==> config.mk <==
export PLATFORM = ihp-sg13g2
export DESIGN_NAME = afe_rx_sample_tagger_flat
export DESIGN_NICKNAME = d
export VERILOG_FILES = /design/src/rtl/afe_parameters_pkg.sv /design/src/rtl/afe_rx_sample_tagger_if.sv /design/src/rtl/afe_rx_tag_fifo.sv /design/src/rtl/afe_rx_sample_tagger.sv /design/src/flat_wrapper.sv
export SDC_FILE = /design/constraint.sdc
export NUM_CORES = 1
export LEC_CHECK = 0
export BUFFER_PORTS_ARGS = -buffer_cell sg13g2_buf_4
export CORE_ASPECT_RATIO = 1.75
export CORE_UTILIZATION = 58
export DETAILED_ROUTE_END_ITERATION = 6
export PLACE_DENSITY = 0.83
export SYNTH_ARGS = -nofsm -noshare
export SYNTH_HDL_FRONTEND = slang
export SYNTH_SLANG_ARGS = --single-unit
==> constraint.sdc <==
create_clock -name clk_i -period 5.5 [get_ports clk_i]
set_input_delay 0.55 -clock clk_i [delete_from_list [all_inputs] [get_ports clk_i]]
set_output_delay 0.55 -clock clk_i [all_outputs]
set_load 0.05 [all_outputs]
==> src/rtl/afe_parameters_pkg.sv <==
// Shared types and per-RX tagging constants for the AFE receive sample taggers.
package afe_parameters_pkg;

   typedef enum logic [1:0] {
      IDLE  = 2'd0,
      SETUP = 2'd1,
      HOLD  = 2'd2,
      GAP   = 2'd3
   } afe_tag_state_e;

   localparam int AFE_NUM_RX = 2;

   // Index i of every array describes RX instance i.
   localparam int AFE_TAG_CHID_LSB    [AFE_NUM_RX] = '{16, 16};
   localparam int AFE_TAG_FLAG_LSB    [AFE_NUM_RX] = '{20, 20};
   localparam int AFE_TAG_HOLD_CYCLES [AFE_NUM_RX] = '{4, 4};
   localparam int AFE_TAG_GAP_CYCLES  [AFE_NUM_RX] = '{4, 4};

   function automatic int afe_max_int(input int a, input int b);
      return (a > b) ? a : b;
   endfunction

endpackage

==> src/rtl/afe_rx_sample_tagger_if.sv <==
// Sample-in / slow-valid-out bus of the AFE receive sample tagger.
interface afe_rx_sample_tagger_if #(
   parameter int NUM_CHS    = 4,
   parameter int PL_WIDTH   = 16,
   parameter int DATA_WIDTH = 32
);
   logic [NUM_CHS-1:0]               sample_valid_i;
   logic [NUM_CHS-1:0][PL_WIDTH-1:0] sample_data_i;
   logic                             afe_valid_o;
   logic [DATA_WIDTH-1:0]            afe_data_o;

   modport master (
      output sample_valid_i,
      output sample_data_i,
      input  afe_valid_o,
      input  afe_data_o
   );

   modport slave (
      input  sample_valid_i,
      input  sample_data_i,
      output afe_valid_o,
      output afe_data_o
   );
endinterface

==> src/rtl/afe_rx_tag_fifo.sv <==
// Small synchronous FIFO for tagged words; full/empty come from the registered count,
// so a pop never frees room for a push in the same cycle.
module afe_rx_tag_fifo #(
   parameter int WIDTH = 32,
   parameter int DEPTH = 4
) (
   input  logic             clk_i,
   input  logic             rst_i,
   input  logic             push_i,
   input  logic [WIDTH-1:0] push_data_i,
   input  logic             pop_i,
   output logic [WIDTH-1:0] pop_data_o,
   output logic             full_o,
   output logic             empty_o
);
   localparam int AW = (DEPTH > 1) ? $clog2(DEPTH) : 1;
   localparam int CW = $clog2(DEPTH + 1);

   logic [DEPTH-1:0][WIDTH-1:0] mem_q, mem_d;
   logic [AW-1:0]               wr_q, wr_d, rd_q, rd_d;
   logic [CW-1:0]               count_q, count_d;
   logic                        push_ok_s, pop_ok_s;

   // Next-state for storage, pointers and occupancy.
   always_comb begin
      full_o     = (count_q == CW'(DEPTH));
      empty_o    = (count_q == CW'(0));
      push_ok_s  = push_i && !full_o;
      pop_ok_s   = pop_i && !empty_o;
      pop_data_o = mem_q[rd_q];
      mem_d      = mem_q;
      if (push_ok_s) begin
         mem_d[wr_q] = push_data_i;
         wr_d        = wr_q + AW'(1);
      end else begin
         wr_d        = wr_q;
      end
      if (pop_ok_s) begin
         rd_d = rd_q + AW'(1);
      end else begin
         rd_d = rd_q;
      end
      case ({push_ok_s, pop_ok_s})
         2'b10:   count_d = count_q + CW'(1);
         2'b01:   count_d = count_q - CW'(1);
         default: count_d = count_q;
      endcase
   end

   // FIFO state registers.
   always_ff @(posedge clk_i or posedge rst_i) begin
      if (rst_i) begin
         mem_q   <= {DEPTH{{WIDTH{1'b0}}}};
         wr_q    <= AW'(0);
         rd_q    <= AW'(0);
         count_q <= CW'(0);
      end else begin
         mem_q   <= mem_d;
         wr_q    <= wr_d;
         rd_q    <= rd_d;
         count_q <= count_d;
      end
   end
endmodule

==> src/rtl/afe_rx_sample_tagger.sv <==
// Captures per-channel ADC samples, tags them with channel ID and threshold flag,
// and replays them one at a time on a slow valid/data pair sized for an async synchroniser.
module afe_rx_sample_tagger
   import afe_parameters_pkg::*;
#(
   parameter int NUM_CHS     = 4,
   parameter int PL_WIDTH    = 16,
   parameter int DATA_WIDTH  = 32,
   parameter int CHID_LSB    = AFE_TAG_CHID_LSB[0],
   parameter int CHID_WIDTH  = 4,
   parameter int FLAG_LSB    = AFE_TAG_FLAG_LSB[0],
   parameter int HOLD_CYCLES = AFE_TAG_HOLD_CYCLES[0],
   parameter int GAP_CYCLES  = AFE_TAG_GAP_CYCLES[0],
   parameter int FIFO_DEPTH  = 4
) (
   input  logic                clk_i,
   input  logic                rst_i,
   input  logic                en_i,
   input  logic [PL_WIDTH-1:0] thresh_i,
   input  logic                clr_i,
   output logic [15:0]         drop_cnt_o,
   output logic                overflow_o,
   afe_rx_sample_tagger_if.slave bus
);
   localparam int CH_W = $clog2(NUM_CHS);
   localparam int PH_W = $clog2(afe_max_int(HOLD_CYCLES, GAP_CYCLES) + 1);

   logic [NUM_CHS-1:0]               pend_q, pend_d;
   logic [NUM_CHS-1:0][PL_WIDTH-1:0] pdat_q, pdat_d;
   logic [NUM_CHS-1:0]               gnt_s, drop_s;
   logic [CH_W-1:0]                  rr_q, rr_d, gnt_idx_s;
   logic                             gnt_vld_s, found_s;
   logic [DATA_WIDTH-1:0]            word_s, fifo_rdata_s;
   logic                             fifo_full_s, fifo_empty_s, pop_s;
   logic [15:0]                      drop_cnt_q, drop_cnt_d;
   logic                             ovf_q, ovf_d;
   afe_tag_state_e                   state_q, state_d;
   logic [PH_W-1:0]                  phase_q, phase_d;
   logic [DATA_WIDTH-1:0]            data_q, data_d;
   logic                             valid_q, valid_d;
   int                               idx_s;

   function automatic logic [DATA_WIDTH-1:0] build_word(
      input logic [PL_WIDTH-1:0] sample,
      input logic [CH_W-1:0]     chid,
      input logic                flag
   );
      logic [DATA_WIDTH-1:0] w;
      w                          = {DATA_WIDTH{1'b0}};
      w[PL_WIDTH-1:0]            = sample;
      w[CHID_LSB +: CHID_WIDTH]  = CHID_WIDTH'(chid);
      w[FLAG_LSB]                = flag;
      return w;
   endfunction

   // Round-robin search starting at rr_q; a grant needs room in the FIFO.
   always_comb begin
      found_s   = 1'b0;
      gnt_idx_s = CH_W'(0);
      idx_s     = 0;
      for (int k = 0; k < NUM_CHS; k++) begin
         idx_s = int'(rr_q) + k;
         if (idx_s >= NUM_CHS) begin
            idx_s = idx_s - NUM_CHS;
         end else begin
            idx_s = idx_s;
         end
         if (!found_s && pend_q[CH_W'(idx_s)]) begin
            found_s   = 1'b1;
            gnt_idx_s = CH_W'(idx_s);
         end else begin
            found_s   = found_s;
         end
      end
      gnt_vld_s          = found_s && !fifo_full_s;
      gnt_s              = {NUM_CHS{1'b0}};
      gnt_s[gnt_idx_s]   = gnt_vld_s;
      word_s             = build_word(pdat_q[gnt_idx_s], gnt_idx_s,
                                      (pdat_q[gnt_idx_s] >= thresh_i));
      if (gnt_vld_s) begin
         rr_d = (gnt_idx_s == CH_W'(NUM_CHS - 1)) ? CH_W'(0) : gnt_idx_s + CH_W'(1);
      end else begin
         rr_d = rr_q;
      end
   end

   // Capture into pending slots; a slot being granted this cycle can take a new sample.
   always_comb begin
      pend_d = pend_q;
      pdat_d = pdat_q;
      drop_s = {NUM_CHS{1'b0}};
      for (int c = 0; c < NUM_CHS; c++) begin
         drop_s[c] = bus.sample_valid_i[c] && en_i && pend_q[c] && !gnt_s[c];
         if (bus.sample_valid_i[c] && en_i && (!pend_q[c] || gnt_s[c])) begin
            pend_d[c] = 1'b1;
            pdat_d[c] = bus.sample_data_i[c];
         end else if (gnt_s[c]) begin
            pend_d[c] = 1'b0;
         end else begin
            pend_d[c] = pend_q[c];
         end
      end
   end

   // Drop statistics; a drop coinciding with clear counts as the first new drop.
   always_comb begin
      drop_cnt_d = drop_cnt_q;
      ovf_d      = ovf_q;
      if (|drop_s) begin
         ovf_d = 1'b1;
         if (clr_i) begin
            drop_cnt_d = 16'd1;
         end else if (drop_cnt_q != 16'hFFFF) begin
            drop_cnt_d = drop_cnt_q + 16'd1;
         end else begin
            drop_cnt_d = drop_cnt_q;
         end
      end else if (clr_i) begin
         drop_cnt_d = 16'd0;
         ovf_d      = 1'b0;
      end else begin
         drop_cnt_d = drop_cnt_q;
      end
   end

   afe_rx_tag_fifo #(
      .WIDTH (DATA_WIDTH),
      .DEPTH (FIFO_DEPTH)
   ) u_fifo (
      .clk_i       (clk_i),
      .rst_i       (rst_i),
      .push_i      (gnt_vld_s),
      .push_data_i (word_s),
      .pop_i       (pop_s),
      .pop_data_o  (fifo_rdata_s),
      .full_o      (fifo_full_s),
      .empty_o     (fifo_empty_s)
   );

   // Output sequencer: data loads only on IDLE->SETUP and stays put until the next load.
   always_comb begin
      state_d = state_q;
      phase_d = phase_q;
      data_d  = data_q;
      valid_d = 1'b0;
      pop_s   = 1'b0;
      case (state_q)
         IDLE: begin
            if (!fifo_empty_s) begin
               pop_s   = 1'b1;
               data_d  = fifo_rdata_s;
               state_d = SETUP;
            end else begin
               state_d = IDLE;
            end
         end
         SETUP: begin
            state_d = HOLD;
            phase_d = PH_W'(0);
            valid_d = 1'b1;
         end
         HOLD: begin
            if (phase_q == PH_W'(HOLD_CYCLES - 1)) begin
               state_d = GAP;
               phase_d = PH_W'(0);
               valid_d = 1'b0;
            end else begin
               phase_d = phase_q + PH_W'(1);
               valid_d = 1'b1;
            end
         end
         GAP: begin
            if (phase_q == PH_W'(GAP_CYCLES - 1)) begin
               state_d = IDLE;
               phase_d = PH_W'(0);
            end else begin
               phase_d = phase_q + PH_W'(1);
            end
         end
         default: begin
            state_d = IDLE;
            phase_d = PH_W'(0);
         end
      endcase
   end

   // State registers for capture, arbitration, statistics and output sequencer.
   always_ff @(posedge clk_i or posedge rst_i) begin
      if (rst_i) begin
         pend_q     <= {NUM_CHS{1'b0}};
         pdat_q     <= {NUM_CHS{{PL_WIDTH{1'b0}}}};
         rr_q       <= CH_W'(0);
         drop_cnt_q <= 16'd0;
         ovf_q      <= 1'b0;
         state_q    <= IDLE;
         phase_q    <= PH_W'(0);
         data_q     <= {DATA_WIDTH{1'b0}};
         valid_q    <= 1'b0;
      end else begin
         pend_q     <= pend_d;
         pdat_q     <= pdat_d;
         rr_q       <= rr_d;
         drop_cnt_q <= drop_cnt_d;
         ovf_q      <= ovf_d;
         state_q    <= state_d;
         phase_q    <= phase_d;
         data_q     <= data_d;
         valid_q    <= valid_d;
      end
   end

   assign bus.afe_valid_o = valid_q;
   assign bus.afe_data_o  = data_q;
   assign drop_cnt_o      = drop_cnt_q;
   assign overflow_o      = ovf_q;
endmodule

==> src/flat_wrapper.sv <==
// flat-port wrapper written by rule: the top's interface ports become plain ports
module afe_rx_sample_tagger_flat import afe_parameters_pkg::*;
#(
   parameter int NUM_CHS     = 4,
   parameter int PL_WIDTH    = 16,
   parameter int DATA_WIDTH  = 32,
   parameter int CHID_LSB    = AFE_TAG_CHID_LSB[0],
   parameter int CHID_WIDTH  = 4,
   parameter int FLAG_LSB    = AFE_TAG_FLAG_LSB[0],
   parameter int HOLD_CYCLES = AFE_TAG_HOLD_CYCLES[0],
   parameter int GAP_CYCLES  = AFE_TAG_GAP_CYCLES[0],
   parameter int FIFO_DEPTH  = 4
)
  (clk_i, rst_i, en_i, thresh_i, clr_i, drop_cnt_o, overflow_o, bus_sample_valid_i, bus_sample_data_i, bus_afe_valid_o, bus_afe_data_o);
  afe_rx_sample_tagger_if #(.NUM_CHS(NUM_CHS), .PL_WIDTH(PL_WIDTH), .DATA_WIDTH(DATA_WIDTH)) bus_i ();
  input  logic clk_i;
  input  logic rst_i;
  input  logic en_i;
  input  logic [PL_WIDTH-1:0] thresh_i;
  input  logic clr_i;
  output logic [15:0] drop_cnt_o;
  output logic overflow_o;
  input wire logic [$bits(bus_i.sample_valid_i)-1:0] bus_sample_valid_i;
  input wire logic [$bits(bus_i.sample_data_i)-1:0] bus_sample_data_i;
  output wire logic [$bits(bus_i.afe_valid_o)-1:0] bus_afe_valid_o;
  output wire logic [$bits(bus_i.afe_data_o)-1:0] bus_afe_data_o;
  assign bus_i.sample_valid_i = bus_sample_valid_i;
  assign bus_i.sample_data_i = bus_sample_data_i;
  assign bus_afe_valid_o = bus_i.afe_valid_o;
  assign bus_afe_data_o = bus_i.afe_data_o;
  afe_rx_sample_tagger #(.NUM_CHS(NUM_CHS), .PL_WIDTH(PL_WIDTH), .DATA_WIDTH(DATA_WIDTH), .CHID_LSB(CHID_LSB), .CHID_WIDTH(CHID_WIDTH), .FLAG_LSB(FLAG_LSB), .HOLD_CYCLES(HOLD_CYCLES), .GAP_CYCLES(GAP_CYCLES), .FIFO_DEPTH(FIFO_DEPTH)) u_core (.clk_i(clk_i), .rst_i(rst_i), .en_i(en_i), .thresh_i(thresh_i), .clr_i(clr_i), .drop_cnt_o(drop_cnt_o), .overflow_o(overflow_o), .bus(bus_i));
endmodule
==> ihp-sg13g2_excerpts/config.mk <==
# From ihp-sg13g2/config.mk (excerpt)
# A value set with ?= is a default, which the design's own settings replace.
export DONT_USE_CELLS += \
sg13g2_lgcp_1 \
sg13g2_sighold \
sg13g2_slgcp_1 \
sg13g2_dfrbp_2
export CORE_MARGIN ?= 17.5
export PLACE_DENSITY ?= 0.65
export MIN_ROUTING_LAYER    ?= Metal2
export MAX_ROUTING_LAYER    ?= Metal5
==> ihp-sg13g2_excerpts/tech.lef <==
# From ihp-sg13g2/lef/sg13g2_tech.lef (excerpt)
LAYER Metal1
  TYPE ROUTING ;
  DIRECTION HORIZONTAL ;
  PITCH 0.42 ;
  WIDTH 0.16 ;
END Metal1
LAYER Metal2
  TYPE ROUTING ;
  DIRECTION VERTICAL ;
  PITCH 0.48 ;
  WIDTH 0.20 ;
END Metal2
LAYER Metal3
  TYPE ROUTING ;
  DIRECTION HORIZONTAL ;
  PITCH 0.42 ;
  WIDTH 0.20 ;
END Metal3
LAYER Metal4
  TYPE ROUTING ;
  DIRECTION VERTICAL ;
  PITCH 0.48 ;
  WIDTH 0.20 ;
END Metal4
LAYER Metal5
  TYPE ROUTING ;
  DIRECTION HORIZONTAL ;
  PITCH 0.42 ;
  WIDTH 0.20 ;
END Metal5
# From ihp-sg13g2/lef/sg13g2_stdcell.lef (excerpt)
SITE CoreSite
  CLASS CORE ;
  SIZE 0.48 BY 3.78 ;
END CoreSite
==> ihp-sg13g2_excerpts/setRC.tcl <==
# From ihp-sg13g2/setRC.tcl (excerpt)
# kohm/um and pF/um, for estimates until the routed wires are extracted.
set_layer_rc -layer Metal2 -resistance 2.53519E-03 -capacitance 1.69121E-04
set_layer_rc -layer Metal3 -resistance 1.54329E-03 -capacitance 1.82832E-04
set_layer_rc -layer Metal4 -resistance 6.31424E-04 -capacitance 1.66454E-04
set_layer_rc -layer Metal5 -resistance 6.84051E-04 -capacitance 8.57431E-05
set_wire_rc -signal -resistance 2.07259E-03 -capacitance 1.73072E-04
set_wire_rc -clock -resistance 2.48603E-03 -capacitance 1.44812E-04
==> ihp-sg13g2_excerpts/cells.lib <==
/* An excerpt, not the whole library; the values are those that the flow read. It holds, for a
   selection of cell families, the type with the most instances after synthesis of the first run. It
   also covers part of the worst setup path after synthesis of the first run. Some of that path's
   arcs have their delay table, with only the index points near the path's slews and loads. Where
   several tables fit an arc's edges, the slowest sets its delay; tables that set no delay on this
   path are left out. Other cells, attributes and tables are omitted. */
/* ihp-sg13g2/lib/sg13g2_stdcell_typ_1p20V_25C.lib */
library (sg13g2_stdcell_typ_1p20V_25C) {
  delay_model : table_lookup;
  capacitive_load_unit (1,pf);
  leakage_power_unit : "1pW";
  time_unit : "1ns";
  voltage_unit : "1V";
  nom_temperature : 25;
  nom_voltage : 1.2;
  operating_conditions (sg13g2_stdcell_typ_1p20V_25C) {
    process : 1;
    temperature : 25;
    voltage : 1.2;
  }
  lu_table_template (TIMING_DELAY_7x7ds1) {
    variable_1 : input_net_transition;
    variable_2 : total_output_net_capacitance;
  }
  cell (sg13g2_a221oi_1) {
    area : 14.5152;
    pin (Y) {
      direction : "output";
      function : "!((A1*A2)+(B1*B2)+C1)";
      max_capacitance : 0.3;
      timing () {
        related_pin : "B2";
        timing_sense : negative_unate;
        timing_type : combinational;
        when : "(A1 * !A2 * B1 * !C1)";
        cell_fall (TIMING_DELAY_7x7ds1) {
          index_1 ("0.0186, 0.0966, 0.174");
          index_2 ("0.001, 0.0234");
          values ( \
            "0.0498867, 0.144557", \
            "0.0800068, 0.18212", \
            "0.100425, 0.214726" \
          );
        }
      }
    }
    pin (A1) {
      direction : "input";
      capacitance : 0.00296655;
      rise_capacitance : 0.00294125;
      fall_capacitance : 0.00299185;
    }
    pin (A2) {
      direction : "input";
      capacitance : 0.00300247;
      rise_capacitance : 0.00305076;
      fall_capacitance : 0.00295419;
    }
    pin (B1) {
      direction : "input";
      capacitance : 0.00292453;
      rise_capacitance : 0.00291621;
      fall_capacitance : 0.00293285;
    }
    pin (B2) {
      direction : "input";
      capacitance : 0.00302059;
      rise_capacitance : 0.00308525;
      fall_capacitance : 0.00295594;
    }
    pin (C1) {
      direction : "input";
      capacitance : 0.0028559;
      rise_capacitance : 0.00293337;
      fall_capacitance : 0.00277843;
    }
  }
  cell (sg13g2_and4_1) {
    area : 14.5152;
    pin (X) {
      direction : "output";
      function : "(A*B*C*D)";
      max_capacitance : 0.3;
      timing () {
        related_pin : "D";
        timing_sense : positive_unate;
        timing_type : combinational;
        cell_rise (TIMING_DELAY_7x7ds1) {
          index_1 ("0.0186, 0.0966, 0.174");
          index_2 ("0.001, 0.0234, 0.039");
          values ( \
            "0.139669, 0.222515, 0.268042", \
            "0.167619, 0.250848, 0.296248", \
            "0.188147, 0.272422, 0.317811" \
          );
        }
      }
    }
    pin (A) {
      direction : "input";
      capacitance : 0.00236977;
      rise_capacitance : 0.0023564;
      fall_capacitance : 0.00238314;
    }
    pin (B) {
      direction : "input";
      capacitance : 0.00249579;
      rise_capacitance : 0.00253026;
      fall_capacitance : 0.00246131;
    }
    pin (C) {
      direction : "input";
      capacitance : 0.00249119;
      rise_capacitance : 0.00253497;
      fall_capacitance : 0.00244741;
    }
    pin (D) {
      direction : "input";
      capacitance : 0.00249915;
      rise_capacitance : 0.00255237;
      fall_capacitance : 0.00244592;
    }
  }
  cell (sg13g2_buf_1) {
    area : 7.2576;
    cell_leakage_power : 110.317;
    pin (X) {
      direction : "output";
      function : "A";
      max_capacitance : 0.3;
    }
    pin (A) {
      direction : "input";
      capacitance : 0.00226339;
      rise_capacitance : 0.00229273;
      fall_capacitance : 0.00223405;
    }
  }
  cell (sg13g2_dfrbpq_1) {
    area : 48.9888;
    cell_leakage_power : 510.516;
    pin (Q) {
      direction : "output";
      function : "IQ";
      max_capacitance : 0.3;
    }
    pin (CLK) {
      direction : "input";
      capacitance : 0.00276968;
      rise_capacitance : 0.00296935;
      fall_capacitance : 0.00253673;
    }
    pin (D) {
      direction : "input";
      capacitance : 0.00141962;
      rise_capacitance : 0.00140953;
      fall_capacitance : 0.00142972;
    }
    pin (RESET_B) {
      direction : "input";
      capacitance : 0.00508666;
      rise_capacitance : 0.00509659;
      fall_capacitance : 0.00507838;
    }
    ff (IQ,IQN) {
      clear : "RESET_B'";
      clocked_on : "CLK";
      next_state : "D";
    }
  }
  cell (sg13g2_mux2_1) {
    area : 18.144;
    cell_leakage_power : 246.339;
    pin (X) {
      direction : "output";
      function : "(!S*A0)+(S*A1)";
      max_capacitance : 0.3;
    }
    pin (A0) {
      direction : "input";
      capacitance : 0.00278055;
      rise_capacitance : 0.00282301;
      fall_capacitance : 0.00273808;
    }
    pin (A1) {
      direction : "input";
      capacitance : 0.00288461;
      rise_capacitance : 0.0029269;
      fall_capacitance : 0.00284232;
    }
    pin (S) {
      direction : "input";
      capacitance : 0.00505031;
      rise_capacitance : 0.00509659;
      fall_capacitance : 0.00500403;
    }
  }
  cell (sg13g2_nand3_1) {
    area : 9.072;
    pin (Y) {
      direction : "output";
      function : "!(A*B*C)";
      max_capacitance : 0.3;
      timing () {
        related_pin : "C";
        timing_sense : negative_unate;
        timing_type : combinational;
        cell_rise (TIMING_DELAY_7x7ds1) {
          index_1 ("0.0186, 0.0966");
          index_2 ("0.001, 0.0234, 0.039");
          values ( \
            "0.0313866, 0.0958941, 0.139441", \
            "0.0617536, 0.139592, 0.184045" \
          );
        }
      }
    }
    pin (A) {
      direction : "input";
      capacitance : 0.00287977;
      rise_capacitance : 0.00291574;
      fall_capacitance : 0.0028438;
    }
    pin (B) {
      direction : "input";
      capacitance : 0.00300949;
      rise_capacitance : 0.00311491;
      fall_capacitance : 0.00290407;
    }
    pin (C) {
      direction : "input";
      capacitance : 0.00297917;
      rise_capacitance : 0.00310025;
      fall_capacitance : 0.00285809;
    }
  }
  cell (sg13g2_o21ai_1) {
    area : 9.072;
    cell_leakage_power : 126.64;
    pin (Y) {
      direction : "output";
      function : "!((A1+A2)*B1)";
      max_capacitance : 0.3;
    }
    pin (A1) {
      direction : "input";
      capacitance : 0.00337155;
      rise_capacitance : 0.00346418;
      fall_capacitance : 0.00327892;
    }
    pin (A2) {
      direction : "input";
      capacitance : 0.0033406;
      rise_capacitance : 0.00352754;
      fall_capacitance : 0.00315366;
    }
    pin (B1) {
      direction : "input";
      capacitance : 0.00320963;
      rise_capacitance : 0.00329962;
      fall_capacitance : 0.00311964;
    }
  }
  cell (sg13g2_xor2_1) {
    area : 14.5152;
    pin (X) {
      direction : "output";
      function : "(A^B)";
      max_capacitance : 0.3;
      timing () {
        related_pin : "B";
        timing_sense : positive_unate;
        timing_type : combinational;
        when : "!A";
        cell_rise (TIMING_DELAY_7x7ds1) {
          index_1 ("0.0186, 0.0966");
          index_2 ("0.001, 0.0234");
          values ( \
            "0.0748588, 0.203347", \
            "0.106176, 0.236836" \
          );
        }
      }
    }
    pin (A) {
      direction : "input";
      capacitance : 0.00574527;
      rise_capacitance : 0.00581365;
      fall_capacitance : 0.00567688;
    }
    pin (B) {
      direction : "input";
      capacitance : 0.00513561;
      rise_capacitance : 0.00521677;
      fall_capacitance : 0.00505445;
    }
  }
}
# [Yosys cells after proc, flatten, opt, wreduce, memory -nomap -nowiden]
# Cells that the tools add are included.
[totals] register_bits=260 input_bits=88 output_inout_bits=50 elab_cells=178
[op_classes] addsub=14 magnitude_cmp=14 eq_ne=11 muxes=59 bitwise_logic=2 reduce_logical=56
[ops] cell="bitwise mux 128 bit" n=1
[ops] cell="2-to-1 mux 16 bit" n=5
[ops] cell="binary-select mux 32 bit (select 2 bit)" n=1
[ops] cell="demux 32 bit (select 2 bit)" n=1
[ops] cell="2-to-1 mux 32 bit" n=2
[ops] cell="binary-select mux 16 bit (select 2 bit)" n=1
[ops] cell="2-to-1 mux 1 bit" n=27
[ops] cell="logical AND 1 bit" n=24
[ops] cell="2-to-1 mux 2 bit" n=11
[ops] cell="adder 16 x 1 -> 16 bit (second input constant)" n=1
[ops] cell=">= comparator 16 bit" n=1
[ops] cell="< comparator 2 x 4 -> 1 bit (second input constant)" n=4
[ops] cell="!= test 16 bit (second input constant)" n=1
[ops] cell="nonzero test 2 bit" n=8
[ops] cell="logical NOT 1 bit" n=13
[ops] cell="one-hot mux 3 bit (2 select lines)" n=2
[ops] cell=">= comparator 3 bit (second input constant)" n=3
[ops] cell="< comparator 2 x 3 -> 1 bit (second input constant)" n=3
[ops] cell="binary-select mux 1 bit (select 2 bit)" n=4
[ops] cell="== test 2 bit (second input constant)" n=4
[ops] cell="one-hot mux 2 bit (4 select lines)" n=1
[ops] cell="subtractor 2 x 1 -> 2 bit (second input constant)" n=4
[ops] cell="adder 2 x 1 -> 2 bit (second input constant)" n=3
[ops] cell="adder 2 x 2 -> 3 bit (second input constant)" n=2
[ops] cell="other kinds (20)" n=29

# [Longest topological paths before layout]
# Gate-level depths: netlist of the first run.
[logic_depth] word_depth=25 depth_mapped=16 depth_no_buf=10

# [Hierarchy]
# Synthesis of the first run repeated with hierarchy kept, for this count alone.
[unflattened] hier_cells=840 hier_area_um2=21816.0
[modules_own_cells] module="afe_rx_tag_fifo" instances=1 cells_each=364 area_per_inst_um2=11009.8 seq_area_each_um2=6613.5
[modules_own_cells] module="afe_rx_sample_tagger" instances=1 cells_each=476 area_per_inst_um2=10806.3 seq_area_each_um2=6123.6

# [Least setup slack after synthesis of the first run]
# No wires, ideal clock.
[synth_path] path_kind="reg2reg" from="reg u_core.drop_cnt_q[1] (netlist: u_core.drop_cnt_o[1])" to="reg u_core.drop_cnt_q[2] (netlist: u_core.drop_cnt_o[2])" setup_time_ns=0.124 arrival_time_ns=1.712 t_required_ns=5.376 slack_ns=3.664 stages_incl_launch_ff=13 path_buffers=3 period_less_slack_ns=1.836 cell_sequence="dfrbpq_1 > and4_1 > and3_1 > and4_1 > buf_1 > and4_1 > and2_1 > a221oi_1 > buf_2 > buf_2 > nand3_1 > xor2_1 > nor2_1"
[synth_between] elab_chain_cells=4 elab_cells_between_ends=7 cone_classes="add/sub: 1; eq/ne: 1; mux: 3; reduce/logical: 2"
[synth_lines] item="start, declared" line_no="afe_rx_sample_tagger.sv:35" text="logic [15:0] drop_cnt_q, drop_cnt_d;"
[synth_lines] item="start signal, assigned" line_no="afe_rx_sample_tagger.sv:203" text="drop_cnt_q <= drop_cnt_d;"
[synth_lines] item="adder 16 x 1 -> 16 bit" line_no="afe_rx_sample_tagger.sv:114" text="drop_cnt_d = drop_cnt_q + 16'd1;"
[synth_lines] item="2-to-1 mux 16 bit" line_no="afe_rx_sample_tagger.sv:113" text="end else if (drop_cnt_q != 16'hFFFF) begin"
[synth_lines] item="2-to-1 mux 16 bit" line_no="afe_rx_sample_tagger.sv:111" text="if (clr_i) begin"
[synth_lines] item="2-to-1 mux 16 bit" line_no="afe_rx_sample_tagger.sv:109" text="if (|drop_s) begin"
# Parallel ways exist; a longest one is shown, timed or not. The select of a mux whose other input is x is not followed.
# A chain may end at the register's enable or synchronous reset.

# [Worst setup path in the final report of the first run]
[layout_path] from="reg u_core.rr_q[1]" to="reg u_core.drop_cnt_q[7] (netlist: u_core.drop_cnt_o[7])"
[layout_between] elab_chain_cells=25 elab_cells_between_ends=60 cone_classes="add/sub: 7; order compare: 6; mux: 27; bitwise: 1; reduce/logical: 19"
[layout_lines] item="start, declared" line_no="afe_rx_sample_tagger.sv:31" text="logic [CH_W-1:0] rr_q, rr_d, gnt_idx_s;"
[layout_lines] item="start signal, assigned" line_no="afe_rx_sample_tagger.sv:202" text="rr_q <= rr_d;"
[layout_lines] item="branches (longest 19 deep; another with adder 2 x 1 -> 3 bit)"
[layout_lines] item="bitwise AND 4 bit (no line) (*)"
[layout_lines] item="logical NOT 1 bit" line_no="afe_rx_sample_tagger.sv:93" text="drop_s[c] = bus.sample_valid_i[c] && en_i && pend_q[c] && !gnt_s[c];"
[layout_lines] item="logical AND 1 bit" line_no="afe_rx_sample_tagger.sv:93"
[layout_lines] item="OR reduction 4 bit (*)" line_no="afe_rx_sample_tagger.sv:109"
[layout_lines] item="nonzero test 2 bit (no line)"
[layout_lines] item="AND reduction 2 bit (no line)"
# Mark *: on every way between the ends. The select of a mux whose other input is x is not followed.

# [Use of the excerpt's cells after synthesis of the first run]
[synth_cells_by_type] lib_cell="dfrbpq_1" n=195 total_area_um2=9552.8
[synth_cells_by_type] lib_cell="mux2_1" n=139 total_area_um2=2522.0
[synth_cells_by_type] lib_cell="o21ai_1" n=49 total_area_um2=444.5
[synth_cells_by_type] lib_cell="buf_1" n=48 total_area_um2=348.4
[synth_cells_by_type] lib_cell="nand3_1" n=18 total_area_um2=163.3
[synth_cells_by_type] lib_cell="xor2_1" n=12 total_area_um2=174.2
[synth_cells_by_type] lib_cell="a221oi_1" n=8 total_area_um2=116.1
[synth_cells_by_type] lib_cell="and4_1" n=7 total_area_um2=101.6
[synth_cells_by_type] lib_cell="types not in the excerpt (28)" n=311 total_area_um2=3902.7
[synth_cells_by_type] lib_cell="all cells" n=787 total_area_um2=17325.6

# [Slew, load and delay along the worst setup path after synthesis of the first run]
# No wires, ideal clock.
[synth_launch] path_kind="reg2reg" launch_clk_at_ns=0.0000
[synth_path_arcs] lib_cell="dfrbpq_1" pins="CLK->Q" edge_in_out="rise->rise" in_slew_ns=0.0000 fanout=5 load_cap_pF=0.0646 cell_delay_ns=0.3270
[synth_path_arcs] lib_cell="and4_1" pins="B->X" edge_in_out="rise->rise" in_slew_ns=0.2681 fanout=3 load_cap_pF=0.0086 cell_delay_ns=0.2322
[synth_path_arcs] lib_cell="and3_1" pins="C->X" edge_in_out="rise->rise" in_slew_ns=0.0655 fanout=3 load_cap_pF=0.0082 cell_delay_ns=0.1449
[synth_path_arcs] lib_cell="and4_1" pins="D->X" edge_in_out="rise->rise" in_slew_ns=0.0580 fanout=1 load_cap_pF=0.0023 cell_delay_ns=0.1586
[synth_path_arcs] lib_cell="buf_1" pins="A->X" edge_in_out="rise->rise" in_slew_ns=0.0424 fanout=5 load_cap_pF=0.0140 cell_delay_ns=0.0981
[synth_path_arcs] lib_cell="and4_1" pins="C->X" edge_in_out="rise->rise" in_slew_ns=0.0670 fanout=2 load_cap_pF=0.0055 cell_delay_ns=0.1700
[synth_path_arcs] lib_cell="and2_1" pins="B->X" edge_in_out="rise->rise" in_slew_ns=0.0534 fanout=2 load_cap_pF=0.0054 cell_delay_ns=0.0982
[synth_path_arcs] lib_cell="a221oi_1" pins="B2->Y" edge_in_out="rise->fall" in_slew_ns=0.0431 fanout=1 load_cap_pF=0.0026 cell_delay_ns=0.0662
[synth_path_arcs] lib_cell="buf_2" pins="A->X" edge_in_out="fall->fall" in_slew_ns=0.0768 fanout=5 load_cap_pF=0.0133 cell_delay_ns=0.1048
[synth_path_arcs] lib_cell="buf_2" pins="A->X" edge_in_out="fall->fall" in_slew_ns=0.0352 fanout=10 load_cap_pF=0.0287 cell_delay_ns=0.1061
[synth_path_arcs] lib_cell="nand3_1" pins="C->Y" edge_in_out="fall->rise" in_slew_ns=0.0561 fanout=1 load_cap_pF=0.0052 cell_delay_ns=0.0593
[synth_path_arcs] lib_cell="xor2_1" pins="B->X" edge_in_out="rise->rise" in_slew_ns=0.0718 fanout=1 load_cap_pF=0.0030 cell_delay_ns=0.1078
[synth_path_arcs] lib_cell="nor2_1" pins="B->Y" edge_in_out="rise->fall" in_slew_ns=0.0757 fanout=1 load_cap_pF=0.0014 cell_delay_ns=0.0388
[synth_path_end] arrival_time_ns=1.7122 t_required_ns=5.3762 slack_ns=3.6641

==> results.toml, run 1 <==
[outcome]
outcome = "finished, violations left"
violations = "fanout limit"

[setup_path]
cp_common_cell = "buf_1"
worstPathMaxFanout = 8
crit_chain = "buf_1 -> mux2_2 -> o21ai_1 -> buf_1 -> nor3_1 -> a21oi_2 -> a221oi_1 -> a221oi_1 -> buf_1 -> and2_1 -> nand2_1 -> xor2_1 -> nor2_1"
critPathRequiredTime_ns = 5.76
cp_slowest_cell = "a221oi_1"
arrival_ns = 2.99
crit_buf_inv = 3
path_delay_family = "compound AO/OA/AOI/OAI gates"
worst_path_largest_cell_delay_ns = 0.44
cp-end-kind = "flop"
critPathKind = "reg -> reg"
startpoint_type = "flop"

[power]
leakage_uw = 0.740
p_total_uw = 6870
peakVddDrop_mv = 4.54
p_per_area_nw_per_um2 = 334

[flow_run]
drv_cap = 0

[synth]
ys_seq_area_frac = 0.551
yosysWarningCount = 1
synth_seq_cells = 195
syn-cell-area_um2 = 17300
yosysUniqueCellTypes = 36
synth_area_per_cell_um2 = 22.0
synthCells = 787
synth-main-ff-cell = "dfrbpq_1"

[place]
globalplace.congestion = 0.539
portBuffers = 124
hpwlAfterDp_um = 24100

[die]
core_um2 = 29500
tapCellCount = 0
dieArea_um2 = 43700
start_util = 0.587
std_cell_rows = 60
io_pins = 138
die_w_um = 166
die-height_um = 264

[drt]
antenna_left = 0
avgRoutedWirePerCell_um = 31.6
drt-initial-drc-count = 370
wl_um = 30900
drt_first_pass_iters = 4
num_vias = 6542
vias_per_cell = 6.69
drc = 0

[timing]
fin_crit_sh = 0.497
min_period_ns = 2.73
clock.fmax_ghz = 0.366
rsz0062_at_grt = "false"
drv_fanout = 1
setup_viol = 0
max-slew-margin-rel = 0.812
drv_slew = 0
finClkSkew_ns = 0.0189
setup_tns_ns = 0
holdWs_ns = 0.281
hold_viol = 0
worst_pin_slew_ns = 0.471

[cts]
postCtsSetupBuffers = 0
clk_pin_slew_ns = 0.03
cts_buffer_depth = 3
hold_buffers = 0
htree_levels = 5
root_buffer = "buf_8"
cts_tree = "done"
ctsResizeCount = 0
cts_buffers = 49
clock-sinks = 195
clk_latency_ns = 0.38

[worst_hold_path]
hp-class = "reg -> reg"

[cells_and_area]
regArea_um2 = 9550
fillers = 1208
area_delta_synth_final_pct = 18.6
multi_input_area_um2 = 6790
finalNetCount = 1065
final_core_util = 0.697
num_antenna_cells = 0
drive_gt1_frac = 0.184

[global_route]
grt_first_pass_wirelength_um = 47900
grt_max_degree = 17
antenna_found_initial = 0
grt_overflow = 0
grt_usage = 0.0966
grt_pass1_vias = 6786
==> per-stage QoR <==
step	cell area, µm²	cells	setup WS [ns]
2_1_floorplan	17400	799	1.44
3_3_place_gp	19000	926	2.97
3_5_place_dp	19000	926	2.87
4_1_cts	20600	978	2.83
5_1_grt	20600	978	2.58
6_report	20600	978	2.77
==> area by class of cell <==
cell class	instances	area share
Clock inverter	3	0.000795
Sequential cell	195	0.465
Inverter	46	0.0124
Timing Repair Buffer	198	0.114
Multi-Input combinational cell	474	0.330
Clock buffer	49	0.0732
Tie cell	13	0.00459
==> cells by family after synthesis <==
| kind of cell | after synthesis | synth area share |
|---|---|---|
| flip-flops | 195 | 0.551 |
| AND/OR/NAND/NOR | 191 | 0.101 |
| multiplexers | 174 | 0.221 |
| buffers and inverters | 117 | 0.0562 |
| AO/OA/AOI/OAI | 85 | 0.0494 |
| XOR/XNOR | 24 | 0.0201 |
| other | 1 | 0.000419 |
==> worst register-to-register path: stages, from the launching register on <==
cell and delay [ns]:
dfrbpq_1 0.23, buf_1 0.17, mux2_2 0.23, o21ai_1 0.28, buf_1 0.23, nor3_1 0.15, a21oi_2 0.12, a221oi_1 0.12
a221oi_1 0.44, buf_1 0.27, and2_1 0.15, nand2_1 0.07, xor2_1 0.11, nor2_1 0.05
==> placed cells by master (no fill, tap or decap), drive strengths merged, types with 17 or more instances in the layout <==
| master | count |
|---|---|
| nand2 | 47 |
| mux4 | 34 |
| nand3 | 18 |
| mux2 | 140 |
| inv | 49 |
| a21oi | 20 |
| nor2 | 27 |
| o21ai | 49 |
| nand4 | 17 |
| buf | 247 |
| dfrbpq | 195 |
==> where the power goes <==
group	total, µW	internal, µW	switching [µW]
Combinational	2440	1270	1170
Clock	1290	865	427
Sequential	3140	2860	283
==> registers in the layout (all words and copies together), names as in the netlist <==
signal and count:
u_core.u_fifo.wr_q 2, u_core.phase_q 3, u_core.overflow_o 1, u_core.u_fifo.rd_q 2, u_core.u_fifo.count_q 3, u_core.state_q 2, u_core.bus.afe_data_o 19, u_core.pend_q 4
u_core.pdat_q 64, u_core.drop_cnt_o 16, u_core.rr_q 2, u_core.bus.afe_valid_o 1, u_core.u_fifo.mem_q 76
==> synth_stat cells (3+ instances only) <==
library cell    n  share of area
and3_1          3         0.0022
nand2_1        47          0.020
a21o_1          6         0.0044
buf_2           9         0.0047
and2_1         11         0.0058
nand3b_1        9         0.0066
a221oi_1        8         0.0067
a21oi_1        17         0.0089
mux2_1        139           0.15
nor2b_1        12         0.0063
and4_1          7         0.0059
or2_1           6         0.0031
nor3_1         13         0.0068
or3_1           5         0.0037
nand4_1        17          0.011
nand3_1        18         0.0094
inv_1          45          0.014
mux4_1         34          0.075
dfrbpq_1      195           0.55
buf_8           6         0.0082
xor2_1         12          0.010
nand2b_1       13         0.0068
a21oi_2         3         0.0025
o21ai_1        49          0.026
buf_1          48          0.020
buf_4           7         0.0059
nor2_1         26          0.011
xnor2_1        12          0.010
==> per-layer routing <==
metal   track usage  vias to the layer above  wire length [µm]  share of wire
Metal5            0                        -                 0              0
Metal4      0.00569                        0              1540          0.050
Metal2        0.263                     3022             16700           0.54
Metal3        0.135                      205             12700           0.41
Metal1            -                     3315                 -              -
==> final timing paths <==
check	to	start	slack, ns	cells past startpoint
worst max-delay path	u_core.drop_cnt_o[7]	u_core.rr_q[1]	2.77	13
worst min-delay path	u_core.u_fifo.mem_q[81]	u_core.u_fifo.mem_q[81]	0.28	2
worst max register to register	u_core.drop_cnt_o[7]	u_core.rr_q[1]	2.77	13
worst min register to register	u_core.u_fifo.mem_q[81]	u_core.u_fifo.mem_q[81]	0.28	2
max in group asynchronous	u_core.pdat_q[19]	rst_i	3.69	7
min in group asynchronous	u_core.u_fifo.mem_q[109]	rst_i	0.52	2
No activity file was read; power rests on OpenSTA's default activity.
==> inputs of run 2 (changes only) <==
--- a/config.mk
+++ b/config.mk
@@ -5,11 +5,12 @@
 export SDC_FILE = /design/constraint.sdc
 export NUM_CORES = 1
 export LEC_CHECK = 0
+export ABC_AREA = 1
 export BUFFER_PORTS_ARGS = -buffer_cell sg13g2_buf_4
 export CORE_ASPECT_RATIO = 1.75
-export CORE_UTILIZATION = 58
+export CORE_UTILIZATION = 52
 export DETAILED_ROUTE_END_ITERATION = 6
-export PLACE_DENSITY = 0.83
+export PLACE_DENSITY = 0.78
 export SYNTH_ARGS = -nofsm -noshare
 export SYNTH_HDL_FRONTEND = slang
 export SYNTH_SLANG_ARGS = --single-unit
==> constraint.sdc (replaced) <==
create_clock -name clk_i -period 2.2 [get_ports clk_i]
set_input_delay 0.22 -clock clk_i [delete_from_list [all_inputs] [get_ports clk_i]]
set_output_delay 0.22 -clock clk_i [all_outputs]
set_load 0.05 [all_outputs]
==> run 2 against run 1 <==
  * The run still ends with fanout limit unresolved
  * Sequential cell count unchanged
  * First-iteration DRC count rose by 24%
  * Die area up 9.1%
  * Clock-buffer cell count stayed put
  * Design area is 7.6% higher
  * Final cell count is 42% higher
  * Worst hold slack lost 0.26 ns
  * Wire length increased by 17%
==> results.toml, run 2 <==
[drt]
avgRoutedWirePerCell_um = 25.9
wl_metal2_um = 19400
antenna_left = 0
metal4_length_um = 2320
drt-initial-drc-count = 459
wl_um = 36100
wl_metal3_um = 14300
num_vias = 8337
drc = 0
drt_first_pass_iters = 4
vias_per_cell = 5.99

[cts]
cts_tree = "done"
clk_latency_ns = 0.38
cts_buffers = 49
htree_levels = 5
cts_buffer_depth = 3
root_buffer = "buf_8"
clock-sinks = 195
clk_pin_slew_ns = 0.03

[timing]
drv_fanout = 1
worst_pin_slew_ns = 0.345
finClkSkew_ns = 0.0124
drv_slew = 0
hold_viol = 0
setup_viol = 0
clock.fmax_ghz = 0.462
rsz0062_at_grt = "true"
holdWs_ns = 0.0240
fin_crit_sh = 0.984
max-slew-margin-rel = 0.862
min_period_ns = 2.16

[outcome]
violations = "fanout limit"
outcome = "finished, violations left"

[place]
placed_area_um2 = 19600
hpwlAfterDp_um = 27000
globalplace.congestion = 0.556
portBuffers = 124

[setup_path]
critPathRequiredTime_ns = 2.45
worstPathMaxFanout = 8
reg2reg_setup_slack_ns = 0.04
startpoint_type = "flop"
critPathKind = "reg -> reg"
cp-end-kind = "flop"
rr_worst_depth = 20
regToRegStartpoint = "u_core.rr_q[0]"
rr_endpoint = "u_core.u_fifo.mem_q[20]"
arrival_ns = 2.42

[die]
start_util = 0.527
core_um2 = 32700
io_pins = 138
die-height_um = 276
tapCellCount = 0
dieArea_um2 = 47600
std_cell_rows = 63
die_w_um = 173

[synth]
synthTopCellsByCount = "dfrbpq_1, a21oi_1, nor2_1"
synth.top_cells.by_area = "dfrbpq_1, a21oi_1, nor2_1, nand2_1, mux2_1"
synth_area_per_cell_um2 = 16.3
synth_seq_cells = 195
synth-main-ff-cell = "dfrbpq_1"
synth_most_common_cell = "dfrbpq_1"
syn-cell-area_um2 = 17200
synth.largest_area_cell = "dfrbpq_1"
yosysUniqueCellTypes = 35
ys_seq_area_frac = 0.554
synth_top_area_frac = 0.554
yosysWarningCount = 1
synthCells = 1061

[cells_and_area]
design_area_um2 = 22100
finalNetCount = 1478
multi_input_area_um2 = 6500
fillers = 1482
largest_reg_flops = 76
final_common_cell = "dfrbpq_1"
top_register = "u_core.u_fifo.mem_q"
area_delta_synth_final_pct = 28.2
regArea_um2 = 9560
num_antenna_cells = 0
final_core_util = 0.676
final_cell_mix = "dfrbpq_1, a21oi_1, buf_1, nor2_1, buf_4"
drive_gt1_frac = 0.213

[worst_hold_path]
hp-class = "in -> reg"
hp-start = "bus_sample_data_i[6]"
hold-path-cell-count = 3
worstHoldEndpoint = "u_core.pdat_q[6]"

[global_route]
antenna_found_initial = 0
grt_pass1_vias = 7991
grt_usage = 0.0976
grt_max_degree = 17
grt_first_pass_wirelength_um = 53500
grt_overflow = 0

[flow_run]
drv_cap = 0
## run 2: cell types whose count changed after synthesis, moves of 10 or more
cell / delta
a21oi_1: +144
mux4_1: -34
nand2_2: +10
nand4_1: -16
nand2_1: +80
nor2_1: +106
nor2_2: +21
mux2_1: -96
inv_1: +69
o21ai_1: +34
a21o_1: +13
xor2_1: -10
a22oi_1: +10
## run 2: worst max path at each step
stage	startpoint	endpoint	slack [ns]	cells past startpoint
after global placement	u_core.rr_q[0]	u_core.u_fifo.mem_q[20]	0.08	25
after floorplan	rst_i	u_core.bus.afe_data_o[0]	0.09	1
after detailed placement	u_core.rr_q[0]	u_core.u_fifo.mem_q[84]	-0.009	21
after CTS	u_core.rr_q[0]	u_core.u_fifo.mem_q[84]	0.02	22
after global routing	u_core.rr_q[0]	u_core.drop_cnt_o[2]	-0.10	18
final	u_core.rr_q[0]	u_core.u_fifo.mem_q[20]	0.04	20
## run 2: per-layer routing
| metal | share of wire | GRT usage | vias up |
|---|---|---|---|
| Metal1 | - | - | 4248 |
| Metal2 | 0.54 | 0.254 | 3788 |
| Metal3 | 0.40 | 0.140 | 301 |
| Metal4 | 0.064 | 0.00632 | 0 |
| Metal5 | 0 | 0 | - |
## run 2: what timing repair did
action / 4_1_cts / 5_1_grt
gates resized for setup: 2 / 60
hold buffers: 1 / 23
setup endpoints to repair: 4 / 29
hold endpoints to repair: 4 / 23
pin swaps: 0 / 43
setup buffers: 2 / 48
## run 2: layout make-up
| class | instances | area share |
|---|---|---|
| clock buffers | 49 | 0.0680 |
| clock inverters | 3 | 0.000739 |
| tie cells | 13 | 0.00427 |
| inverters | 121 | 0.0314 |
| repair buffers | 334 | 0.169 |
| multi-input cells | 676 | 0.294 |
| flip-flops and latches | 195 | 0.432 |
## run 2: through the flow
stage | TNS [ns] | std cells | setup slack, ns
2_1_floorplan | 0 | 1073 | 0.0924
3_3_place_gp | 0 | 1266 | 0.0781
3_5_place_dp | -0.0215 | 1266 | -0.00893
4_1_cts | 0 | 1321 | 0.0171
5_1_grt | -1.79 | 1391 | -0.101
6_report | 0 | 1391 | 0.0358
## run 2: critical path, stage by stage, from the launching register on
cell and delay (ns):
dfrbpq_2 0.21, buf_1 0.08, xor2_1 0.19, nor2_2 0.07, nor2_2 0.10, nand2_2 0.08
nand3_1 0.06, nand2_2 0.11, nor2_2 0.13, buf_8 0.12, buf_8 0.07, nand2_1 0.05
o21ai_1 0.06, nor2_2 0.08, a22oi_1 0.10, and3_1 0.16, and3_2 0.16, nand2_2 0.06
nand2_2 0.06, nand2_1 0.06, nand2_1 0.03
## run 2: kinds of logic after synthesis
kind of cell	Yosys count	share of synthesized area
DFF	195	0.554
other	1	0.000421
muxes	43	0.0453
buffers and inverters	189	0.0781
and+or+nand+nor	340	0.157
xor gates and xnor gates	14	0.0118
AOI/OAI and AO/OA	279	0.153
Power of run 2 is left out: the tool's default activity adds up to more than one toggle a clock period on the data nets, which glitch-free logic cannot reach.
